`config.mk`:
```
export PLATFORM = asap7
export DESIGN_NAME = lsu
export DESIGN_NICKNAME = d
export VERILOG_FILES = /design/src/rtl/lsu_pkg.sv /design/src/rtl/lsu_align.sv /design/src/rtl/lsu.sv
export SDC_FILE = /design/constraint.sdc
export NUM_CORES = 1
export LEC_CHECK = 0
export ABC_AREA = 0
export BUFFER_PORTS_ARGS = -buffer_cell BUFx4_ASAP7_75t_R
export CORE_ASPECT_RATIO = 0.5
export CORE_MARGIN = 1.2
export CORE_UTILIZATION = 35
export CORNER = TC
export CTS_BUF_LIST = BUFx4_ASAP7_75t_R BUFx8_ASAP7_75t_R BUFx16f_ASAP7_75t_R
export CTS_CLUSTER_SIZE = 14
export DETAILED_ROUTE_END_ITERATION = 8
export MAX_ROUTING_LAYER = M5
export PLACE_DENSITY = 0.68
export SLEW_MARGIN = 20
export SYNTH_ARGS = -nofsm -noshare
export SYNTH_HDL_FRONTEND = slang
export SYNTH_SLANG_ARGS = --single-unit
```
`constraint.sdc`:
```
# times in ps, capacitances in fF
create_clock -name clk -period 650 [get_ports clk]
set_input_delay 32.5 -clock clk [delete_from_list [all_inputs] [get_ports clk]]
set_output_delay 32.5 -clock clk [all_outputs]
set_load 5 [all_outputs]
```
`src/rtl/lsu_pkg.sv`:
```
// Shared types and helpers for the load/store unit: access sizes, FSM states
// and the alignment check.
package lsu_pkg;

  typedef enum logic [1:0] {
    SZ_B = 2'd0,
    SZ_H = 2'd1,
    SZ_W = 2'd2,
    SZ_D = 2'd3
  } size_e;

  typedef enum logic [1:0] {
    ST_IDLE = 2'd0,
    ST_REQ  = 2'd1,
    ST_WAIT = 2'd2,
    ST_RESP = 2'd3
  } state_e;

  // An access of 2^size bytes must start on a 2^size byte boundary.
  function automatic logic misaligned(input logic [1:0] size, input logic [2:0] off);
    logic [2:0] mask;
    mask = 3'((4'd1 << size) - 4'd1);
    return |(off & mask);
  endfunction

endpackage

```
`src/rtl/lsu_align.sv`:
```
// Byte-lane steering: store strobes and lane replication, load lane
// extraction with sign/zero extension.
module lsu_align
  import lsu_pkg::*;
#(
  parameter  int DATA_W = 32,
  localparam int STRB_W = DATA_W / 8,
  localparam int OFF_W  = $clog2(STRB_W)
) (
  input  logic [1:0]        size,
  input  logic [OFF_W-1:0]  off,
  input  logic [DATA_W-1:0] wdata,
  input  logic [DATA_W-1:0] rdata,
  input  logic              uns,
  output logic [STRB_W-1:0] strb,
  output logic [DATA_W-1:0] wdata_rep,
  output logic [DATA_W-1:0] rdata_ext
);

  logic [DATA_W-1:0] rdata_sh;

  always_comb begin
    strb      = '0;
    wdata_rep = '0;
    rdata_ext = '0;
    rdata_sh  = rdata >> {off, 3'b000};
    case (size_e'(size))
      SZ_B: begin
        strb      = STRB_W'(1) << off;
        wdata_rep = {(STRB_W){wdata[7:0]}};
        rdata_ext = uns ? DATA_W'(rdata_sh[7:0]) : DATA_W'($signed(rdata_sh[7:0]));
      end
      SZ_H: begin
        strb      = STRB_W'(3) << off;
        wdata_rep = {(STRB_W/2){wdata[15:0]}};
        rdata_ext = uns ? DATA_W'(rdata_sh[15:0]) : DATA_W'($signed(rdata_sh[15:0]));
      end
      SZ_W: begin
        strb      = STRB_W'(4'hF) << off;
        wdata_rep = {(STRB_W/4){wdata[31:0]}};
        rdata_ext = uns ? DATA_W'(rdata_sh[31:0]) : DATA_W'($signed(rdata_sh[31:0]));
      end
      default: begin
        strb      = '1;
        wdata_rep = wdata;
        rdata_ext = rdata_sh;
      end
    endcase
  end

endmodule

```
`src/rtl/lsu.sv`:
```
// Load/store unit: accepts one core request at a time, runs a valid/ready
// memory access and returns one response per accepted request.
module lsu
  import lsu_pkg::*;
#(
  parameter  int DATA_W = 32,
  parameter  int ADDR_W = 32,
  localparam int STRB_W = DATA_W / 8,
  localparam int OFF_W  = $clog2(STRB_W)
) (
  input  logic              clk,
  input  logic              resetn,
  input  logic              req_valid,
  output logic              req_ready,
  input  logic              req_we,
  input  logic [1:0]        req_size,
  input  logic              req_unsigned,
  input  logic [ADDR_W-1:0] req_addr,
  input  logic [DATA_W-1:0] req_wdata,
  output logic              resp_valid,
  output logic [DATA_W-1:0] resp_rdata,
  output logic              resp_err,
  output logic              mem_valid,
  input  logic              mem_ready,
  output logic              mem_we,
  output logic [ADDR_W-1:0] mem_addr,
  output logic [DATA_W-1:0] mem_wdata,
  output logic [STRB_W-1:0] mem_strb,
  input  logic [DATA_W-1:0] mem_rdata,
  input  logic              mem_rvalid
);

  localparam logic [1:0] IDLE = 2'(ST_IDLE);
  localparam logic [1:0] REQ  = 2'(ST_REQ);
  localparam logic [1:0] WAIT = 2'(ST_WAIT);
  localparam logic [1:0] RESP = 2'(ST_RESP);

  logic [1:0]        state, state_nxt;
  logic              ready_q;
  logic              we_q, uns_q, err_q;
  logic [1:0]        size_q;
  logic [OFF_W-1:0]  off_q;
  logic [ADDR_W-1:0] addr_q;
  logic [DATA_W-1:0] wdata_q, rdata_q;
  logic [STRB_W-1:0] strb_q;

  logic              accept, bad;
  logic [1:0]        size_sel;
  logic [OFF_W-1:0]  off_sel;
  logic [STRB_W-1:0] strb_c;
  logic [DATA_W-1:0] wdata_c, rdata_c;

  // ready_q is only ever set while the FSM sits in IDLE.
  assign accept = ready_q & req_valid;
  assign bad    = (32'(req_size) > OFF_W) ||
                  misaligned(req_size, 3'(req_addr[OFF_W-1:0]));

  // Steer from the live request at accept time, from the latched one afterwards.
  assign size_sel = ready_q ? req_size : size_q;
  assign off_sel  = ready_q ? req_addr[OFF_W-1:0] : off_q;

  lsu_align #(.DATA_W(DATA_W)) u_align (
    .size      (size_sel),
    .off       (off_sel),
    .wdata     (req_wdata),
    .rdata     (mem_rdata),
    .uns       (uns_q),
    .strb      (strb_c),
    .wdata_rep (wdata_c),
    .rdata_ext (rdata_c)
  );

  always_comb begin
    state_nxt = state;
    case (state)
      IDLE:    if (accept) state_nxt = bad ? RESP : REQ;
      REQ:     if (mem_ready) state_nxt = we_q ? RESP : WAIT;
      WAIT:    if (mem_rvalid) state_nxt = RESP;
      default: state_nxt = IDLE;
    endcase
  end

  always_ff @(posedge clk or negedge resetn) begin
    if (!resetn) begin
      state   <= IDLE;
      ready_q <= 1'b0;
      we_q    <= 1'b0;
      uns_q   <= 1'b0;
      err_q   <= 1'b0;
      size_q  <= '0;
      off_q   <= '0;
      addr_q  <= '0;
      wdata_q <= '0;
      rdata_q <= '0;
      strb_q  <= '0;
    end else begin
      state   <= state_nxt;
      ready_q <= (state_nxt == IDLE);
      if (accept) begin
        we_q    <= req_we;
        uns_q   <= req_unsigned;
        err_q   <= bad;
        size_q  <= req_size;
        off_q   <= req_addr[OFF_W-1:0];
        addr_q  <= {req_addr[ADDR_W-1:OFF_W], {OFF_W{1'b0}}};
        wdata_q <= req_we ? wdata_c : '0;
        strb_q  <= req_we ? strb_c : '0;
        rdata_q <= '0;
      end
      if (state == WAIT && mem_rvalid) rdata_q <= rdata_c;
    end
  end

  assign req_ready  = ready_q;
  assign resp_valid = (state == RESP);
  assign resp_err   = err_q;
  assign resp_rdata = rdata_q;
  assign mem_valid  = (state == REQ);
  assign mem_we     = we_q;
  assign mem_addr   = addr_q;
  assign mem_wdata  = wdata_q;
  assign mem_strb   = strb_q;

endmodule

```
==> metrics.cfg, run 1 <==
[outcome]
outcome=finished, final reports clean

[synthesis]
synth.avg_cell_area_um2=0.137
synth.distinct_cells=28
syn_area_um2=91.2
synth_top_area_frac=0.449
synthArstFlopShare=1.00
ys_seq_elements=108
yosysSeqAreaShare=0.449
synth_area_leader_cell=DFFASRHQNx1
synthTopCellsByArea=DFFASRHQNx1 (45%), AO21x1 (12%), AND3x1 (7.5%), INVx1 (5.6%), OAI22x1 (5.4%)
syn_inst=667
ys_warn_count=1
yosys_most_used_dff=DFFASRHQNx1

[timing]
fin_crit_sh=0.774
finalHoldViolations=0
hold_ws_ps=1.21
setup_tns_ps=0
max_slew_margin=0.379
slew_viol_final=0
worstMarginPinSlew_ps=199
period_needed_ps=503
rsz0062_at_grt=no
skew_ps=4.29
setup_viol=0
max_freq_mhz=1990

[power]
ir_drop_v=0.00375
p_per_area_mw_per_mm2=11600
cellLeakagePower_nw=85.1

[die]
initial_core_util=0.362
die_w_um=25.2
core_area_um2=252
die_h_um=13.8
ios=210
num_rows=41
dieArea_um2=348

[setup_path]
r2r-end=resp_rdata[16]
cp.arrival_ps=542
worstSetupStartpointType=register
critPathCaptureType=register
timing.rr.start=req_ready
worstSetupPathType=register to register
rr_worst_depth=6
path_max_fanout=45
r2r_slack_ps=147
required_ps=689

[clock_network]
clock_latency_ps=57
clk_pin_slew_ps=20
cts.sinks=108
cts_resized=0
cts.path.max_buffers=2
cts_root_buffer=BUFx8
cts_tree=done
htree_levels=3
cts_buffers=9

[layout]
final_area_um2=119
drive_gt1_frac=0.331
fill_cells=1280
layout_commonest_cell=BUFx4
final_util=0.472
multi_input_area_um2=40.9
nets=1057
regArea_um2=40.9
mostFrequentLayoutCells=BUFx4 (208), AO21x1 (121), INVx1 (116)
antenna_cells=0
area_growth_pct=30.2

[global_routing]
gr-total-overflow=0
grt_pass1_vias=6995
grt_pass1_wl_um=3850
grt_max_degree=71
grt_use_total=0.112

[run]
cap_violations=0

[place]
place.port_buffers=207
gp_congestion=0.611
hpwl_um=1900
dpl_cell_area_um2=116

[detailed_routing]
wl_per_cell_um=2.41
drc=0
num_vias=7455
first_pass_iters=3
drt-total-wl_um=2510
post_drt_via_cell_ratio=7.18
dr.first_iter.drc_count=195
ant_nets=0

[hold_path]
hold_path_class=primary input to asynchronous set/reset pin

==> cells in the mapped netlist, types with 2 or more instances <==
| cell type | n |
|---|---|
| OR3x1 | 14 |
| AOI21x1 | 18 |
| AO221x1 | 2 |
| AOI211x1 | 9 |
| DFFASRHQNx1 | 108 |
| OA31x2 | 16 |
| OA21x2 | 39 |
| AND3x1 | 78 |
| NAND2x1 | 15 |
| BUFx2 | 44 |
| AND2x2 | 26 |
| OAI22x1 | 34 |
| BUFx6f | 2 |
| OAI21x1 | 12 |
| AO21x1 | 121 |
| INVx1 | 116 |
| BUFx4f | 2 |
==> what timing repair did <==
action                    CTS  global route
setup buffers               0             0
hold endpoints to repair    0             1
hold buffers                0             1
==> worst max path at each step <==
stage	from	slack, ps	end	depth (start not counted)
6_report	req_ready	147	resp_rdata[16]	6
5_1_grt	req_ready	132	resp_rdata[26]	6
4_1_cts	req_ready	155	resp_rdata[26]	6
3_5_place_dp	req_ready	157	resp_rdata[26]	6
3_3_place_gp	req_ready	166	resp_rdata[30]	6
2_1_floorplan	req_ready	357	resp_rdata[22]	8
==> flip-flops by register name (all words and copies together) (netlist names) <==
signal / flops
mem_addr: 30
mem_strb: 4
mem_wdata: 32
mem_we: 1
off_q: 2
req_ready: 1
resp_err: 1
resp_rdata: 32
size_q: 2
state: 2
uns_q: 1
==> where the power goes <==
part | leakage, nW | internal (mW) | switching (mW)
clock network | 3.24 | 0.0673 | 0.0668
registers | 17.9 | 0.321 | 0.0496
logic | 63.9 | 0.384 | 0.494
total | 85.1 | 0.772 | 0.610
==> layer usage <==
metal	wire, um	up-vias	GRT usage
M7	0	-	-
M4	190	202	0.0224
M5	231	0	0.0473
M3	1200	499	0.173
M6	0	0	-
M1	-	2707	-
M2	882	4047	0.182
==> critical path: stages, from the launching register on <==
cell and delay [ps]:
DFFASRHQNx1 99, INVx5 58, NAND2x2 48, NAND2x1 63, AO221x1 50, AND3x1 92
OA31x2 62
==> final cells by class <==
class,count,share of cell area
inverter,117,0.0436
sequential,108,0.345
tie,110,0.0405
tap,82,0.0201
timing repair buffer,216,0.186
clock buffer,13,0.0185
multi-input combinational,390,0.344
clock inverter,3,0.00197
==> cells by family after synthesis <==
family                 count (synthesis)  synth area share
DFF                                  108             0.449
and+or+nand+nor                      137             0.133
buffers and inverters                167             0.102
AOI/OAI and AO/OA                    253             0.316
other                                  2          0.000960
==> through the flow <==
stage / power [mW] / setup slack, ps / std cells
2_1_floorplan: 1.03 / 357 / 775
3_3_place_gp: 1.24 / 166 / 1020
3_5_place_dp: 1.26 / 157 / 1022
4_1_cts: 1.39 / 155 / 1038
5_1_grt: 1.43 / 132 / 1039
6_report: 1.38 / 147 / 1039
Power figures use the tool's default switching activity.
==> inputs of run 2 (changes only) <==
--- a/config.mk
+++ b/config.mk
@@ -15,7 +15,7 @@
 export CTS_CLUSTER_SIZE = 14
 export DETAILED_ROUTE_END_ITERATION = 8
 export MAX_ROUTING_LAYER = M5
-export PLACE_DENSITY = 0.68
+export PLACE_DENSITY = 0.7
 export SLEW_MARGIN = 20
 export SYNTH_ARGS = -nofsm -noshare
 export SYNTH_HDL_FRONTEND = slang
==> constraint.sdc (replaced) <==
# times in ps, capacitances in fF
create_clock -name clk -period 450 [get_ports clk]
set_input_delay 22.5 -clock clk [delete_from_list [all_inputs] [get_ports clk]]
set_output_delay 22.5 -clock clk [all_outputs]
set_load 5 [all_outputs]
==> run 2 against run 1 <==
Against the previous run: the flow now finishes with violations (negative hold slack); wire length increased by 0.44%; register-to-register slack worse by 86 ps; core utilization grew 0.66 points; first-iteration DRC count is 26% lower; count of clock-buffer cells in the layout shrank 4; sequential power rose by 45%; cell count rose by 2.2%; sequential share of layout area shrank 0.48 points; sequential cell count unchanged; fmax up 29%; critical path type unchanged; highest routed layer unchanged.
==> metrics.cfg, run 2 (synthesis results as in run 1) <==
[clock_network]
clk_pin_slew_ps=21
cts_tree=done
cts.sinks=108
cts_resized=0
cts_buffers=9
cts.path.max_buffers=2
clock_latency_ps=59
cts_setup_buffers=0
htree_levels=3
cts_root_buffer=BUFx8

[detailed_routing]
ant_nets=0
dr.first_iter.drc_count=144
dr_wl_m3_um=1240
drc=0
drt-total-wl_um=2520
wl_m4_um=227
m2_length_um=823
num_vias=7581
wl_per_cell_um=2.37
first_pass_iters=4
post_drt_via_cell_ratio=7.14

[timing]
fin_crit_sh=0.864
setup_viol=0
rsz0062_at_grt=no
setup_tns_ps=0
period_needed_ps=389
slew_viol_final=0
skew_ps=5.14
finalHoldViolations=3
max_slew_margin=0.305
max_freq_mhz=2570
hold_ws_ps=-0.870
worstMarginPinSlew_ps=223

[die]
die_h_um=13.8
ios=210
core_area_um2=252
dieArea_um2=348
initial_core_util=0.362
die_w_um=25.2
num_rows=41

[setup_path]
path_max_fanout=22
worstSetupStartpointType=register
critPathCaptureType=register
cp.arrival_ps=430
required_ps=491
worstSetupPathType=register to register

[layout]
antenna_cells=0
mostFrequentLayoutCells=BUFx4 (207), AO21x1 (121), INVx1 (116)
area_growth_pct=32.0
drive_gt1_frac=0.347
nets=1080
layout_commonest_cell=BUFx4

[place]
hpwl_um=1940
gp_congestion=0.624
place.port_buffers=207

[global_routing]
grt_use_total=0.113
busiest_layer=M2
grt_max_degree=85
grtUsagem4=0.0237
grt_pass1_wl_um=3870
gr-total-overflow=0
grtUsagem3=0.177
grt_pass1_vias=7064
grtUsagem2=0.178

[hold_path]
hold_path_class=primary input to asynchronous set/reset pin

[run]
cap_violations=0

[power]
cellLeakagePower_nw=86.6
p_per_area_mw_per_mm2=16500
ir_drop_v=0.00510

[outcome]
outcome=complete, but fails checks
violations=negative hold slack

run 2: cell types whose count changed in the layout (fill, tap and decap cells not counted):
cell          previous run  this run
BUFx8                   12         9
INVx6                    0         2
INVx3                    1         0
INVx2                    1         3
BUFx3                    5        12
BUFx2                    1        18
CKINVDCx5p33             0         1
INVx4                    0         1
BUFx6f                   3         2
INVx5                    2         1
BUFx4                  208       207
run 2: power by group:
group	switching (mW)	total [mW]	internal, mW
clock	0.105	0.181	0.0761
combinational	0.714	1.28	0.561
sequential	0.0723	0.535	0.463
run 2: through the flow:
stage               setup WS [ps]  cell area (um^2)  total power, mW  instances   util
floorplan                     157              95.9             1.49        775      -
CTS                          67.2               120             2.00       1062  0.478
detailed placement           70.3               117             1.82       1028  0.464
finish                       61.1               120             1.99       1062  0.478
global placement             78.0               117             1.81       1028  0.464
global route                 51.4               120             2.06       1062  0.478
run 2: worst max-delay path: stages (launching register included):
cell         delay (ps)
DFFASRHQNx1          98
INVx5                38
NAND2x2              18
BUFx3                37
NAND2x1              23
AO221x1              39
AND3x1               29
BUFx3                36
OA31x2               42
run 2: final timing paths:
path | start | endpoint | slack (ps) | cells after the start
max in group asynchronous | resetn | mem_wdata[27] | 327 | 2
worst min-delay path | resetn | mem_addr[17] | -0.9 | 1
worst max register to register | req_ready | resp_rdata[30] | 61 | 8
worst max-delay path | req_ready | resp_rdata[30] | 61 | 8
min in group clk | req_addr[27] | mem_addr[27] | 2 | 3
worst min register to register | resp_rdata[4] | resp_rdata[4] | 56 | 1
run 2: metal layers:
metal	vias up	part of all wire
M3	578	0.49
M2	4056	0.33
M6	0	0
M1	2753	-
M7	-	0
M5	0	0.088
M4	194	0.090
run 2: cell type report:
cell class | count | area (um^2)
clock buffer | 9 | 1.57
inverter | 117 | 5.18
sequential | 108 | 40.9
multi-input combinational | 390 | 40.9
tie | 110 | 4.81
fill | 1319 | 131
timing repair buffer | 239 | 23.8
clock inverter | 7 | 0.816
tap | 82 | 2.39
run 2: repair_timing:
item,CTS,global route
hold buffers,18,0
endpoints found under the setup margin,0,0
endpoints found under the hold margin,18,0
